$ cat src/rtl/pll_reset_pkg.sv
// Shared types and sizing helpers for the PLL lock-qualified reset sequencer.
package pll_reset_pkg;

  typedef enum logic [2:0] {
    PLLRST    = 3'd0,
    WAIT_LOCK = 3'd1,
    STABLE    = 3'd2,
    RELEASE   = 3'd3,
    RUN       = 3'd4
  } state_t;

  // One shared counter serves every timed state, so it must hold the largest terminal count.
  function automatic int cnt_width(input int a, input int b, input int c, input int d);
    int m;
    m = a;
    if (b > m) m = b;
    if (c > m) m = c;
    if (d > m) m = d;
    return (m < 2) ? 1 : $clog2(m);
  endfunction

  function automatic int idx_width(input int n);
    return (n < 2) ? 1 : $clog2(n);
  endfunction

endpackage

$ cat src/rtl/sync_bit.sv
// Multi-flop synchroniser for a single asynchronous level signal.
module sync_bit #(
  parameter int STAGES = 2
) (
  input  logic clock,
  input  logic reset_n,
  input  logic d,
  output logic q
);

  // Fewer than two stages gives no metastability settling time.
  localparam int N = (STAGES < 2) ? 2 : STAGES;

  logic [N-1:0] sync_q;
  logic [N-1:0] sync_d;

  always_comb begin
    sync_d = {sync_q[N-2:0], d};
  end

  always_ff @(posedge clock or negedge reset_n) begin
    if (!reset_n) sync_q <= '0;
    else          sync_q <= sync_d;
  end

  assign q = sync_q[N-1];

endmodule

$ cat src/rtl/pll_reset_seq.sv
// Holds the PLL in reset, qualifies lock, then releases downstream resets
// one at a time; any lock loss after release starts re-asserts everything.
module pll_reset_seq
  import pll_reset_pkg::*;
#(
  parameter int NUM_RESETS     = 3,
  parameter int SYNC_STAGES    = 2,
  parameter int PLL_RST_CYCLES = 16,
  parameter int LOCK_CYCLES    = 1024,
  parameter int STAGGER        = 16,
  parameter int TIMEOUT        = 65536,
  parameter int CNT_W          = 8
) (
  input  logic                  clock,
  input  logic                  reset_n,
  input  logic                  pll_lock,
  output logic                  pll_resetb,
  output logic [NUM_RESETS-1:0] rst_out,
  output logic                  ready,
  output logic [CNT_W-1:0]      loss_count
);

  localparam int TMR_W = cnt_width(PLL_RST_CYCLES, LOCK_CYCLES, STAGGER, TIMEOUT);
  localparam int IDX_W = idx_width(NUM_RESETS);

  localparam logic [TMR_W-1:0] PLL_RST_LAST = TMR_W'(PLL_RST_CYCLES - 1);
  localparam logic [TMR_W-1:0] TIMEOUT_LAST = TMR_W'(TIMEOUT - 1);
  localparam logic [TMR_W-1:0] LOCK_LAST    = TMR_W'(LOCK_CYCLES - 1);
  localparam logic [TMR_W-1:0] STAGGER_LAST = TMR_W'(STAGGER - 1);
  localparam logic [IDX_W-1:0] IDX_LAST     = IDX_W'(NUM_RESETS - 1);

  logic lock_s;

  state_t                state_q, state_d;
  logic [TMR_W-1:0]      cnt_q, cnt_d;
  logic [IDX_W-1:0]      idx_q, idx_d;
  logic                  pll_resetb_q, pll_resetb_d;
  logic [NUM_RESETS-1:0] rst_out_q, rst_out_d;
  logic                  ready_q, ready_d;
  logic [CNT_W-1:0]      loss_q, loss_d;

  sync_bit #(.STAGES(SYNC_STAGES)) u_lock_sync (
    .clock   (clock),
    .reset_n (reset_n),
    .d       (pll_lock),
    .q       (lock_s)
  );

  always_comb begin
    state_d      = state_q;
    cnt_d        = cnt_q + 1'b1;
    idx_d        = idx_q;
    pll_resetb_d = pll_resetb_q;
    rst_out_d    = rst_out_q;
    ready_d      = ready_q;
    loss_d       = loss_q;

    case (state_q)
      PLLRST: begin
        pll_resetb_d = 1'b0;
        rst_out_d    = '1;
        ready_d      = 1'b0;
        if (cnt_q == PLL_RST_LAST) begin
          state_d      = WAIT_LOCK;
          cnt_d        = '0;
          pll_resetb_d = 1'b1;
        end
      end

      // Lock is checked before the timeout so a lock on the final cycle wins.
      WAIT_LOCK: begin
        if (lock_s) begin
          state_d = STABLE;
          cnt_d   = '0;
        end else if (cnt_q == TIMEOUT_LAST) begin
          state_d      = PLLRST;
          cnt_d        = '0;
          pll_resetb_d = 1'b0;
        end
      end

      STABLE: begin
        if (!lock_s) begin
          state_d = WAIT_LOCK;
          cnt_d   = '0;
        end else if (cnt_q == LOCK_LAST) begin
          state_d      = RELEASE;
          cnt_d        = '0;
          idx_d        = '0;
          rst_out_d[0] = 1'b0;
          if (NUM_RESETS == 1) begin
            state_d = RUN;
            ready_d = 1'b1;
          end
        end
      end

      RELEASE: begin
        if (!lock_s) begin
          state_d   = WAIT_LOCK;
          cnt_d     = '0;
          rst_out_d = '1;
          ready_d   = 1'b0;
          if (loss_q != '1) loss_d = loss_q + 1'b1;
        end else if (cnt_q == STAGGER_LAST) begin
          cnt_d            = '0;
          idx_d            = idx_q + 1'b1;
          rst_out_d[idx_d] = 1'b0;
          if (idx_d == IDX_LAST) begin
            state_d = RUN;
            ready_d = 1'b1;
          end
        end
      end

      RUN: begin
        cnt_d = cnt_q;
        if (!lock_s) begin
          state_d   = WAIT_LOCK;
          cnt_d     = '0;
          rst_out_d = '1;
          ready_d   = 1'b0;
          if (loss_q != '1) loss_d = loss_q + 1'b1;
        end
      end

      default: begin
        state_d      = PLLRST;
        cnt_d        = '0;
        pll_resetb_d = 1'b0;
        rst_out_d    = '1;
        ready_d      = 1'b0;
      end
    endcase
  end

  always_ff @(posedge clock or negedge reset_n) begin
    if (!reset_n) begin
      state_q      <= PLLRST;
      cnt_q        <= '0;
      idx_q        <= '0;
      pll_resetb_q <= 1'b0;
      rst_out_q    <= '1;
      ready_q      <= 1'b0;
      loss_q       <= '0;
    end else begin
      state_q      <= state_d;
      cnt_q        <= cnt_d;
      idx_q        <= idx_d;
      pll_resetb_q <= pll_resetb_d;
      rst_out_q    <= rst_out_d;
      ready_q      <= ready_d;
      loss_q       <= loss_d;
    end
  end

  assign pll_resetb = pll_resetb_q;
  assign rst_out    = rst_out_q;
  assign ready      = ready_q;
  assign loss_count = loss_q;

endmodule

$ cat config.mk
export PLATFORM = ihp-sg13g2
export DESIGN_NAME = pll_reset_seq
export DESIGN_NICKNAME = d
export VERILOG_FILES = /design/src/rtl/pll_reset_pkg.sv /design/src/rtl/sync_bit.sv /design/src/rtl/pll_reset_seq.sv
export SDC_FILE = /design/constraint.sdc
export NUM_CORES = 1
export LEC_CHECK = 0
export BUFFER_PORTS_ARGS = -buffer_cell sg13g2_buf_2
export CAP_MARGIN = 20
export CORE_ASPECT_RATIO = 1.5
export CORE_UTILIZATION = 53
export DETAILED_ROUTE_END_ITERATION = 8
export PLACE_DENSITY = 0.73
export SYNTH_ARGS = -nofsm -noshare
export SYNTH_HDL_FRONTEND = slang
export SYNTH_SLANG_ARGS = --single-unit
$ cat constraint.sdc
create_clock -name clock -period 1.5 [get_ports clock]
set_input_delay 0.075 -clock clock [delete_from_list [all_inputs] [get_ports clock]]
set_output_delay 0.075 -clock clock [all_outputs]
set_load 0.01 [all_outputs]
# After elaboration in Yosys (flattened, before gate mapping)
# Index checks and enable logic that the tools add are counted.
# totals
n_memories	0
mem_bits_ro	0
ff_bits	36
ramBits	0
out_inout_bits	13
latchBits	0
elab_cells	95
# op_classes
magnitude_cmp	2
shifts	0
mul	0
div_mod_pow	0
n_bitwise	6
mux	41
n_eq_ne	21
reduce_logical	13
add_sub_neg	3
# ops
operator	n
$mux W16	7
$pmux W16 S5	1
$mux W3	12
$add A16 B1 Y16 const B	1
$eq A16 B10 Y1 const B	1
$eq A16 B16 Y1 const B	1
$eq A16 B4 Y1 const B	1
$pmux W3 S5	1
$ne A2 B2 Y1 const B	6
$mux W1	10
$reduce_and A5 Y1	2
$ne A3 B3 Y1 const B	3
$reduce_and A3 Y1	3
$add A8 B1 Y8 const B	1
$mux W2	4
$ne A8 B8 Y1 const B	1
$eq A3 B2 Y1 const B	2
$pmux W1 S3	2
$pmux W2 S3	1
$reduce_and A6 Y1	1
$ne A2 B1 Y1 const B	2
$not A1 Y1	4
$pmux W1 S4	1
$pmux W2 S2	1
other kinds (16)	17

# Logic depth before layout (Yosys ltp)
# Gate-level depths: netlist of run 1.
# depth
word_depth	10
mapped_depth	8

# Hierarchy
# Synthesis of run 1 repeated with hierarchy kept, for this count alone.
# unflattened
hier_cells	243
area_unflattened_um2	3737.6
# by_module_without_submodules
module	seq_area_each_um2	cells_each	instances	area_per_inst_um2
pll_reset_seq	1665.6	241	1	3639.6
sync_bit	98.0	2	1	98.0

# Worst setup path after synthesis of run 1
# Ideal clock, no wire load.
# synth_path
path_kind	reg-to-reg
start	register cnt_q[0]
end	register cnt_q[13]
n_path_buf	1
synth_period_minus_slack_ps	1284
arrival_time_ps	1165
path_stages_with_launch	8
t_required_ps	1381
setup_slack_ps	216
cell_sequence	dfrbpq_1 > nand4_1 > nor4_2 > and2_1 > buf_8 > nand3_1 > a21o_1 > a21o_1
# synth_between
elab_chain_len	4
word_cells_on_any_way	11
cone_classes	add/sub (1); eq/ne (3); mux (7)
# synth_rtl
item	line_no	rtl
start: declaration	pll_reset_seq.sv:35	logic [TMR_W-1:0] cnt_q, cnt_d;
start signal: assignment	pll_reset_seq.sv:148	cnt_q <= cnt_d;
$add A16 B1 Y16 (tied with other cells)	pll_reset_seq.sv:51	cnt_d = cnt_q + 1'b1;
$mux W16 (on tied branches)	--	
$mux W16 (on tied branches)	pll_reset_seq.sv:99, pll_reset_seq.sv:72, pll_reset_seq.sv:83	
$pmux W16 S5 *	pll_reset_seq.sv:58	case (state_q)
# Every way passes the cells marked *; elsewhere a longest branch is shown, timed or not.
# A chain may end at the register's enable or synchronous reset.

# Final worst setup path of run 1
# Same ends and word-level chain as after synthesis.

==> results of run 1 <==
==> Yosys cell counts (2+ instances only) <==
master | n | share of area [%]
a21o_1 | 9 | 3.1
a21oi_1 | 20 | 4.9
a22oi_1 | 3 | 0.88
and2_1 | 10 | 2.4
and3_1 | 4 | 1.4
and4_1 | 2 | 0.78
buf_1 | 7 | 1.4
buf_8 | 2 | 1.3
dfrbpq_1 | 36 | 48
inv_1 | 11 | 1.6
nand2_1 | 23 | 4.5
nand2b_1 | 5 | 1.2
nand3_1 | 15 | 3.7
nand4_1 | 4 | 1.2
nor2_1 | 15 | 2.9
nor2_2 | 2 | 0.59
nor2b_1 | 3 | 0.73
nor3_1 | 7 | 1.7
nor4_1 | 9 | 2.6
o21ai_1 | 33 | 8.1
or2_1 | 4 | 0.98
xnor2_1 | 5 | 2.0
xor2_1 | 5 | 2.0
==> logic make-up (layout without fill, tap and decap cells) <==
kind of cell / Yosys count / in the layout
compound gates: 66 / 66
buf+inv: 21 / 63
simple gates: 106 / 106
mux: 1 / 1
xor+xnor: 10 / 10
flops: 36 / 36
==> through the flow <==
step	std cells	util, %	area (µm²)	hold slack (ps)
floorplan	240	-	3709	107.2
global placement	268	58.65	3901	166.7
detailed placement	268	58.65	3901	166.2
CTS	282	61.18	4070	85.32
global route	282	61.18	4070	74.84
finish	282	61.18	4070	83.66
==> sequential cells by signal, indices dropped and copies added (netlist names) <==
register / flops
state_q: 3
rst_out: 3
u_lock_sync.sync_q: 2
ready: 1
loss_count: 8
cnt_q: 16
idx_q: 2
pll_resetb: 1
==> power by group <==
group          switching [µW]  internal (µW)
logic                     472            340
clock network             213            227
registers                 127           1550
==> placed cells by master, fill, tap and decap left out, drive strengths merged, types with 7 or more instances in the layout <==
master,n
buf,47
dfrbpq,36
o21ai,33
nand2,23
a21oi,20
nor2,17
inv,15
nand3,15
and2,10
nor4,10
a21o,9
nor3,7
==> per-layer routing <==
metal	wire (µm)	track usage, %	part of all wire [%]	vias to the layer above
Metal1	-	-	-	955
Metal2	3728	19.00	60	790
Metal3	2218	8.054	36	57
Metal4	258	0.1678	4.2	0
Metal5	0	0	0	-
==> final timing paths <==
check | start | endpoint | cells past startpoint
setup / recovery | cnt_q[0] | cnt_q[13] | 6
hold / removal | reset_n | state_q[2] | 1
setup reg to reg | cnt_q[0] | cnt_q[13] | 6
hold reg to reg | u_lock_sync.sync_q[0] | u_lock_sync.sync_q[1] | 0
max in group asynchronous | reset_n | cnt_q[13] | 2
min in group clock | u_lock_sync.sync_q[0] | u_lock_sync.sync_q[1] | 0
==> cell type report <==
type,count,area [µm²]
fill,353,2582
multi-input combinational,183,1773
sequential,36,1764
timing repair buffer,39,321.1
clock buffer,9,130.6
inverter,11,59.88
clock inverter,4,21.77
==> out/results.tsv, run 1 <==
stage	metric	value	unit
run_status	status	finished clean	
timing	relative slew slack	90.05	%
synthesis	Yosys cell types	29	
synthesis	Post-Syn Area per Cell	15.45	µm²
synthesis	post-synthesis simple-gate area fraction	26.08	%
critical_path	Crit. End Element	flip-flop	
timing	clk_skew	4.777	ps
final_layout	diode count	0	
routing	routed vias/inst	6.390	
routing	post-route ant nets	0	
final_layout	synth-to-layout area growth	9.736	%
floorplanning	Taps Inserted	0	
clock_network	worst-skew pair later-pin latency	220	ps
timing	fin crit period	1402	ps
placement	placed wire-length estimate	4729	µm
clock_network	Clk Tree Root Cell	buf_4	
floorplanning	Die ar.	14200	µm²
routing	initial DRC count	141	
timing	RSZ-0062 raised after global routing	false	
routing	DR vias	1802	
routing	Pre-antenna DRT Iters	4	
min_path	Hold/Removal Path Class	in -> async	
placement	GPL Wtd Cong	0.4494	
clock_network	CTS H-tree lvls	3	
clock_network	Resize count post-CTS	0	
pwr	pwr/cell area	719.3	nW/µm²
synthesis	Syn Nets	243	
clock_network	CTS Hold Buffers Added	1	
global_route	GRT Overall Usage	6.454	%
synthesis	main combinational cell family by area after synthesis	simple AND/OR/NAND/NOR gates	
timing	setup violators final	0	
placement	PortBufs	15	
synthesis	post-synthesis mux area share	0.4893	%
critical_path	CP Launch Type	flip-flop	
global_route	first-pass GRT wire length	10140	µm
floorplanning	Initial Util	55.76	%
routing	Total Wirelength	6205	µm
routing	Avg WL per Cell	22.00	µm
synthesis	Mapped Area	3709	µm²
critical_path	delay-heaviest family, CP	simple AND/OR/NAND/NOR gates	
clock_network	CTS Buf Count	9	
final_layout	Final nets	283	
critical_path	CP max-delay cell	nand4_1	
critical_path	Arr. time, crit path	1510	ps
timing	Hold Vio Cnt, Final	0	
synthesis	XOR/XNOR Fraction of Synth Area	3.914	%
floorplanning	Die Span X	103.3	µm
timing	max-slew violations	0	
global_route	Congestion Overflow GR	0	
placement	Place WS	121.1	ps
critical_path	worst path bufs/invs	0	
synthesis	sequential-to-total area share from yosys stat	47.56	%
critical_path	cells along the critical path	nand4_1 > nor4_2 > and2_1 > nand3_1 > a21o_1 > a21o_1	
clock_network	TritonCTS clock tree	built	
synthesis	Cells after Synth	240	
timing	max-fanout violation count	0	
clock_network	CTS clk-pin slew, worst paths	40	ps
clock_network	clock buffer depth	2	
run	Max-Cap Viols	0	
global_route	initial antenna violation count	0	
synthesis	dominant synthesized flop cell	dfrbpq_1	
synthesis	FF+latch count, synth	36	
critical_path	largest stage delay on the critical path	260	ps
critical_path	Required @ worst endpoint	1610	ps
global_route	vias in the first global route	1659	
pwr	leak pwr	0.1795	µW
timing	final worst slack	98.35	ps
global_route	largest net degree at the start of global routing	9	
floorplanning	core area	6652	µm²
final_layout	fraction of layout cells with a size suffix above 1	9.929	%
critical_path	R2R Setup Slk	100	ps
critical_path	CP dominant cell by count	a21o_1	
timing	Fmax	713.4	MHz
routing	Residual DRC	0	
synthesis	Synthesis Warnings	1	
timing	total negative slack	0	ps
timing	crit share post-route	93.44	%
timing	Worst Tran Pin Value	249.4	ps
pwr	overall power	2927	µW
floorplanning	num ports	16	
synthesis	Compound-Gate Fraction of Synth Area	17.32	%
clock_network	Num Clock Sinks	36	
floorplanning	# rows	26	
pwr	VDD IR max	0.006744	V
clock_network	Post-CTS Repair Setup Buffers	0	
critical_path	Worst Path Max Fanout	6	
critical_path	CP Class	reg -> reg	
floorplanning	chip height	137.5	µm
Note: power is estimated with default switching activity, not from simulation.
==> run 2, diff against run 1 <==
clock period = 1.55 ns   (was 1.5 ns; I/O delays follow)
==> run 2 against run 1 <==
Compared with the run above:
- first-iteration DRC count up 7.8%
- fmax up 0.68%
- worst hold slack worse by 11 ps
- critical path depth unchanged
- cell count down 1.4%
- sequential power down 4%
- clock power about the same
- sequential share of layout area up 0.33 points
- register-to-register slack better by 60 ps
- non-clock buffer count down 4
- routed wire length down 1.7%
- critical path type unchanged
- largest power group unchanged
==> out/results.tsv, run 2 (same netlist as run 1, synthesis figures left out) <==
stage	metric	value	unit	change
run_status	status	finished clean		unchanged
critical_path	reg2reg start	cnt_q[0]		unchanged
global_route	initial antenna violation count	0		unchanged
final_layout	commonest non-fill, non-tap cell in the layout	dfrbpq_1		unchanged
clock_network	CTS Hold Buffers Added	1		unchanged
final_layout	fraction of layout cells with a size suffix above 1	9.712	%	was 9.929%
global_route	vias in the first global route	1766		was 1659
run	Max-Cap Viols	0		unchanged
final_layout	commonest non-fill, non-tap cells in the layout	dfrbpq_1 (36), o21ai_1 (33), nand2_1 (23)		unchanged
routing	Pre-antenna DRT Iters	4		unchanged
placement	Place WS	159.3	ps	was 121.1 ps
critical_path	CP Launch Type	flip-flop		unchanged
placement	GPL Wtd Cong	0.4486		was 0.4494
floorplanning	chip height	137.5	µm	unchanged
final_layout	Final nets	279		was 283
final_layout	Post-Layout Cell Count	278		was 282
critical_path	Crit. End Element	flip-flop		unchanged
clock_network	Clk Tree Root Cell	buf_4		unchanged
floorplanning	# rows	26		unchanged
routing	Avg WL per Cell	21.93	µm	was 22.00 µm
routing	Residual DRC	0		unchanged
timing	final worst slack	157.8	ps	was 98.35 ps
pwr	pwr/cell area	701.3	nW/µm²	was 719.3 nW/µm²
routing	Total Wirelength	6097	µm	was 6205 µm
critical_path	reg2reg end	cnt_q[13]		unchanged
timing	fin crit period	1392	ps	was 1402 ps
timing	Fmax	718.3	MHz	was 713.4 MHz
global_route	GRT Overall Usage	6.621	%	was 6.454%
pwr	leak pwr	0.1778	µW	was 0.1795 µW
final_layout	diode count	0		unchanged
clock_network	CTS H-tree lvls	3		unchanged
pwr	VDD IR max	0.006706	V	was 0.006744 V
critical_path	Worst Path Max Fanout	6		unchanged
timing	total negative slack	0	ps	unchanged
timing	hold slack	72.45	ps	was 83.66 ps
floorplanning	Taps Inserted	0		unchanged
critical_path	CP Class	reg -> reg		unchanged
clock_network	Num Clock Sinks	36		unchanged
floorplanning	Die Span X	103.3	µm	unchanged
global_route	first-pass GRT wire length	10450	µm	was 10140 µm
routing	post-route ant nets	0		unchanged
routing	routed vias/inst	6.353		was 6.390
routing	DR vias	1766		was 1802
clock_network	Resize count post-CTS	0		unchanged
floorplanning	core area	6652	µm²	unchanged
clock_network	Post-CTS Repair Setup Buffers	0		unchanged
timing	Worst Tran Pin Value	380.3	ps	was 249.4 ps
final_layout	Biggest register	cnt_q		unchanged
timing	max-slew violations	0		unchanged
global_route	Congestion Overflow GR	0		unchanged
routing	initial DRC count	152		was 141
final_layout	synth-to-layout area growth	8.904	%	was 9.736%
clock_network	worst-skew pair later-pin latency	230	ps	was 220 ps
global_route	largest net degree at the start of global routing	9		unchanged
floorplanning	num ports	16		unchanged
floorplanning	Die ar.	14200	µm²	unchanged
floorplanning	Initial Util	55.76	%	unchanged
placement	dpl cells	264		was 268
timing	Hold Vio Cnt, Final	0		unchanged
timing	relative slew slack	84.83	%	was 90.05%
min_path	Hold/Removal Path Class	in -> async		unchanged
clock_network	CTS Buf Count	9		unchanged
critical_path	R2R Setup Slk	160	ps	was 100 ps
placement	PortBufs	15		unchanged
timing	crit share post-route	89.82	%	was 93.44%
clock_network	TritonCTS clock tree	built		unchanged
clock_network	CTS clk-pin slew, worst paths	50	ps	was 40 ps
critical_path	R2R cell count	6		unchanged
timing	RSZ-0062 raised after global routing	false		unchanged
timing	max-fanout violation count	0		unchanged
critical_path	Arr. time, crit path	1510	ps	about the same
final_layout	Largest register FFs	16		unchanged
clock_network	clock buffer depth	2		unchanged
timing	clk_skew	8.078	ps	was 4.777 ps
critical_path	Required @ worst endpoint	1670	ps	was 1610 ps
placement	placed wire-length estimate	4615	µm	was 4729 µm
timing	setup violators final	0		unchanged
[run 2: cell count changes in the layout (fill, tap and decap cells not counted), sizes merged]
cell and change:
buf -4
[run 2: report_power, final]
| group | internal [µW] | switching (µW) | total (µW) |
|---|---|---|---|
| sequential | 1500 | 112 | 1610 |
| combinational | 328 | 453 | 781 |
| clock | 220 | 222 | 442 |
| total | 2050 | 787 | 2830 |
[run 2: critical path: stages, from the launching register on]
cell and delay, ps:
dfrbpq_1 230, nand4_1 260, nor4_2 230, and2_1 200, nand3_1 130, a21o_1 140
a21o_1 110
[run 2: per-layer routing]
metal / vias up / global-route usage (%) / wire length [µm]
Metal1: 946 / - / -
Metal2: 763 / 18.80 / 3580
Metal3: 57 / 8.918 / 2194
Metal4: 0 / 0 / 321
Metal5: - / 0 / 0
[run 2: stage by stage]
stage	cell area, µm²	utilization [%]	total power, µW
3_5_place_dp	3870	58.18	2401
6_report	4039	60.72	2832
5_1_grt	4039	60.72	3016
2_1_floorplan	3709	-	2183
4_1_cts	4039	60.72	2847
3_3_place_gp	3870	58.18	2389
[run 2: how the worst max path moves through the flow]
stage,startpoint,endpoint,slack (ps),depth (start not counted)
4_1_cts,cnt_q[0],cnt_q[13],150,6
3_3_place_gp,cnt_q[0],pll_resetb,160,6
6_report,cnt_q[0],cnt_q[13],160,6
5_1_grt,cnt_q[0],cnt_q[13],30,6
2_1_floorplan,cnt_q[0],cnt_q[13],270,7
3_5_place_dp,cnt_q[0],cnt_q[13],160,6
[run 2: layout make-up]
| cell class | instances | area (µm²) |
|---|---|---|
| Fill cell | 366 | 2613 |
| Multi-Input combinational cell | 183 | 1773 |
| Sequential cell | 36 | 1764 |
| Timing Repair Buffer | 35 | 290.3 |
| Clock buffer | 9 | 130.6 |
| Inverter | 11 | 59.88 |
| Clock inverter | 4 | 21.77 |
==> run 3, diff against run 2 <==
CELL_PAD_IN_SITES_DETAIL_PLACEMENT = 0   (was not set)
CELL_PAD_IN_SITES_GLOBAL_PLACEMENT = 2   (was not set)
CORE_UTILIZATION = 40   (was 53)
PLACE_DENSITY = not set   (was 0.73)
PLACE_DENSITY_LB_ADDON = 0.1   (was not set)
==> run 3 against run 2 <==
Compared with the run above:
- count of clock-buffer cells in the layout is the same
- core utilization down 15 points
- via count grew 1.0%
- power grew 0.26%
- final area up 0.54%
- clock power about the same
- fmax down 0.55%
- first-iteration DRC count decreased by 54%
- sequential share of layout area shrank 0.23 points
- global-route usage shrank 0.72 points
- highest routed layer is now Metal5
==> out/results.tsv, run 3 (same netlist as run 1, synthesis figures left out) <==
stage	metric	value	unit	change
pwr	pwr/cell area	699.3	nW/µm²	was 701.3 nW/µm²
clock_network	Resize count post-CTS	0		unchanged
clock_network	clock buffer depth	2		unchanged
timing	hold slack	79.66	ps	was 72.45 ps
timing	relative slew slack	89.61	%	was 84.83%
timing	clk_skew	4.162	ps	was 8.078 ps
timing	final worst slack	150.0	ps	was 157.8 ps
placement	GPL Wtd Cong	0.4543		was 0.4486
pwr	combinational share of power	27.4	%	was 27.6%
timing	Hold Vio Cnt, Final	0		unchanged
final_layout	# fillers	569		was 366
routing	Residual DRC	0		unchanged
final_layout	commonest non-fill, non-tap cell in the layout	dfrbpq_1		unchanged
pwr	switching power	793.7	µW	was 786.8 µW
routing	Metal2 WL	3921	µm	was 3580 µm
critical_path	CP Class	reg -> reg		unchanged
routing	routed vias/inst	6.371		was 6.353
floorplanning	Die ar.	17380	µm²	was 14200 µm²
global_route	GRT Overall Usage	5.902	%	was 6.621%
routing	post-route ant nets	0		unchanged
floorplanning	Initial Util	41.80	%	was 55.76%
final_layout	fin area	4061	µm²	was 4039 µm²
clock_network	CTS clk-pin slew, worst paths	40	ps	was 50 ps
timing	max-fanout violation count	0		unchanged
routing	DR WL Metal3	2535	µm	was 2194 µm
run	Max-Cap Viols	0		unchanged
final_layout	Final nets	281		was 279
pwr	VDD IR max	0.007656	V	was 0.006706 V
run_status	status	finished clean		unchanged
timing	fin crit period	1400	ps	was 1392 ps
placement	placed cell area	3885	µm²	was 3870 µm²
placement	placed wire-length estimate	5105	µm	was 4615 µm
timing	RSZ-0062 raised after global routing	false		unchanged
critical_path	Crit. End Element	flip-flop		unchanged
routing	Pre-antenna DRT Iters	4		unchanged
routing	DR vias	1784		was 1766
routing	Total Wirelength	6678	µm	was 6097 µm
final_layout	synth-to-layout area growth	9.491	%	was 8.904%
final_layout	Largest register FFs	16		unchanged
clock_network	TritonCTS clock tree	built		unchanged
floorplanning	num ports	16		unchanged
timing	max-slew violations	0		unchanged
routing	Avg WL per Cell	23.85	µm	was 21.93 µm
pwr	Sw Share	27.95	%	was 27.78%
global_route	first-pass GRT wire length	11270	µm	was 10450 µm
critical_path	CP Launch Type	flip-flop		unchanged
floorplanning	core area	8872	µm²	was 6652 µm²
final_layout	diode count	0		unchanged
global_route	initial antenna violation count	0		unchanged
final_layout	Biggest register	cnt_q		unchanged
pwr	P_int	2046	µW	was 2045 µW
critical_path	Arr. time, crit path	1510	ps	about the same
min_path	Hold/Removal Path Class	in -> async		unchanged
clock_network	CTS H-tree lvls	3		unchanged
timing	crit share post-route	90.32	%	was 89.82%
timing	Worst Tran Pin Value	260.6	ps	was 380.3 ps
global_route	vias in the first global route	1800		was 1766
global_route	Congestion Overflow GR	0		unchanged
floorplanning	chip height	152.9	µm	was 137.5 µm
clock_network	CTS Buf Count	9		unchanged
floorplanning	Taps Inserted	0		unchanged
critical_path	Required @ worst endpoint	1660	ps	was 1670 ps
clock_network	Num Clock Sinks	36		unchanged
critical_path	Worst Path Max Fanout	6		unchanged
clock_network	Clk Tree Root Cell	buf_4		unchanged
clock_network	worst-skew pair later-pin latency	230	ps	about the same
routing	initial DRC count	70		was 152
final_layout	commonest non-fill, non-tap cells in the layout	dfrbpq_1 (36), o21ai_1 (33), nand2_1 (23)		unchanged
timing	Fmax	714.3	MHz	was 718.3 MHz
floorplanning	# rows	30		was 26
global_route	largest net degree at the start of global routing	9		unchanged
pwr	leak pwr	0.3116	µW	was 0.1778 µW
pwr	share of total power in sequential cells	57.1	%	was 56.8%
final_layout	fraction of layout cells with a size suffix above 1	11.07	%	was 9.712%
placement	PortBufs	15		unchanged
timing	setup violators final	0		unchanged
timing	total negative slack	0	ps	unchanged
floorplanning	Die Span X	113.6	µm	was 103.3 µm
pwr	power share of the clock group	15.5	%	was 15.6%
placement	Place WS	107.0	ps	was 159.3 ps
routing	Metal4 routed WL	207	µm	was 321 µm
==> run 3: cell types whose count changed in the layout (fill, tap and decap cells not counted) <==
cell and delta:
buf_1 -2, buf_2 +4
==> run 3: final timing paths <==
kind / end / slack [ps] / startpoint / cells after the start
min in group clock: u_lock_sync.sync_q[1] / 200 / u_lock_sync.sync_q[0] / 0
setup reg to reg: pll_resetb / 150 / cnt_q[0] / 7
hold reg to reg: u_lock_sync.sync_q[1] / 200 / u_lock_sync.sync_q[0] / 0
setup / recovery: pll_resetb / 150 / cnt_q[0] / 7
hold / removal: loss_count[4] / 80 / reset_n / 1
max in group asynchronous: pll_resetb / 1020 / reset_n / 3
==> run 3: cell type report <==
| class | instances | area (µm²) | area share [%] |
|---|---|---|---|
| Inverter | 11 | 59.88 | 1.475 |
| Timing Repair Buffer | 37 | 312.1 | 7.685 |
| Sequential cell | 36 | 1764 | 43.43 |
| Clock inverter | 4 | 21.77 | 0.5362 |
| Multi-Input combinational cell | 183 | 1773 | 43.66 |
| Clock buffer | 9 | 130.6 | 3.217 |
==> run 3: critical path: stages, from the launching register on <==
cell and delay [ps]:
dfrbpq_1 230, nand4_1 200, buf_1 140, nor2_2 120
nand3_1 220, or4_1 210, a21oi_1 80, o21ai_1 80
==> run 3: through the flow <==
step / cells / total power (µW) / utilization, %
global route: 280 / 3024 / 45.77
finish: 280 / 2840 / 45.77
floorplan: 240 / 2183 / -
CTS: 279 / 2864 / 45.69
global placement: 265 / 2422 / 43.78
detailed placement: 265 / 2414 / 43.78
==> run 3: power groups by stage <==
stage	sequential (µW)	combinational (µW)	clock, µW
4_1_cts	1620	782	458
3_5_place_dp	1640	776	0
5_1_grt	1650	878	498
2_1_floorplan	1610	574	0
6_report	1620	778	440
3_3_place_gp	1640	786	0
==> run 3: timing repair <==
action / in CTS / in global routing
endpoints found under the hold margin: 1 / 0
setup endpoints to repair: 0 / 2
hold buffers: 1 / 0
setup buffers: 0 / 1
==> run 3: routing by layer <==
layer   GRT usage, %  share of wire (%)  up-vias
Metal1             -                  -      951
Metal2         16.43                 59      795
Metal3         7.879                 38       36
Metal4        0.1055                3.1        2
Metal5             0               0.21        -
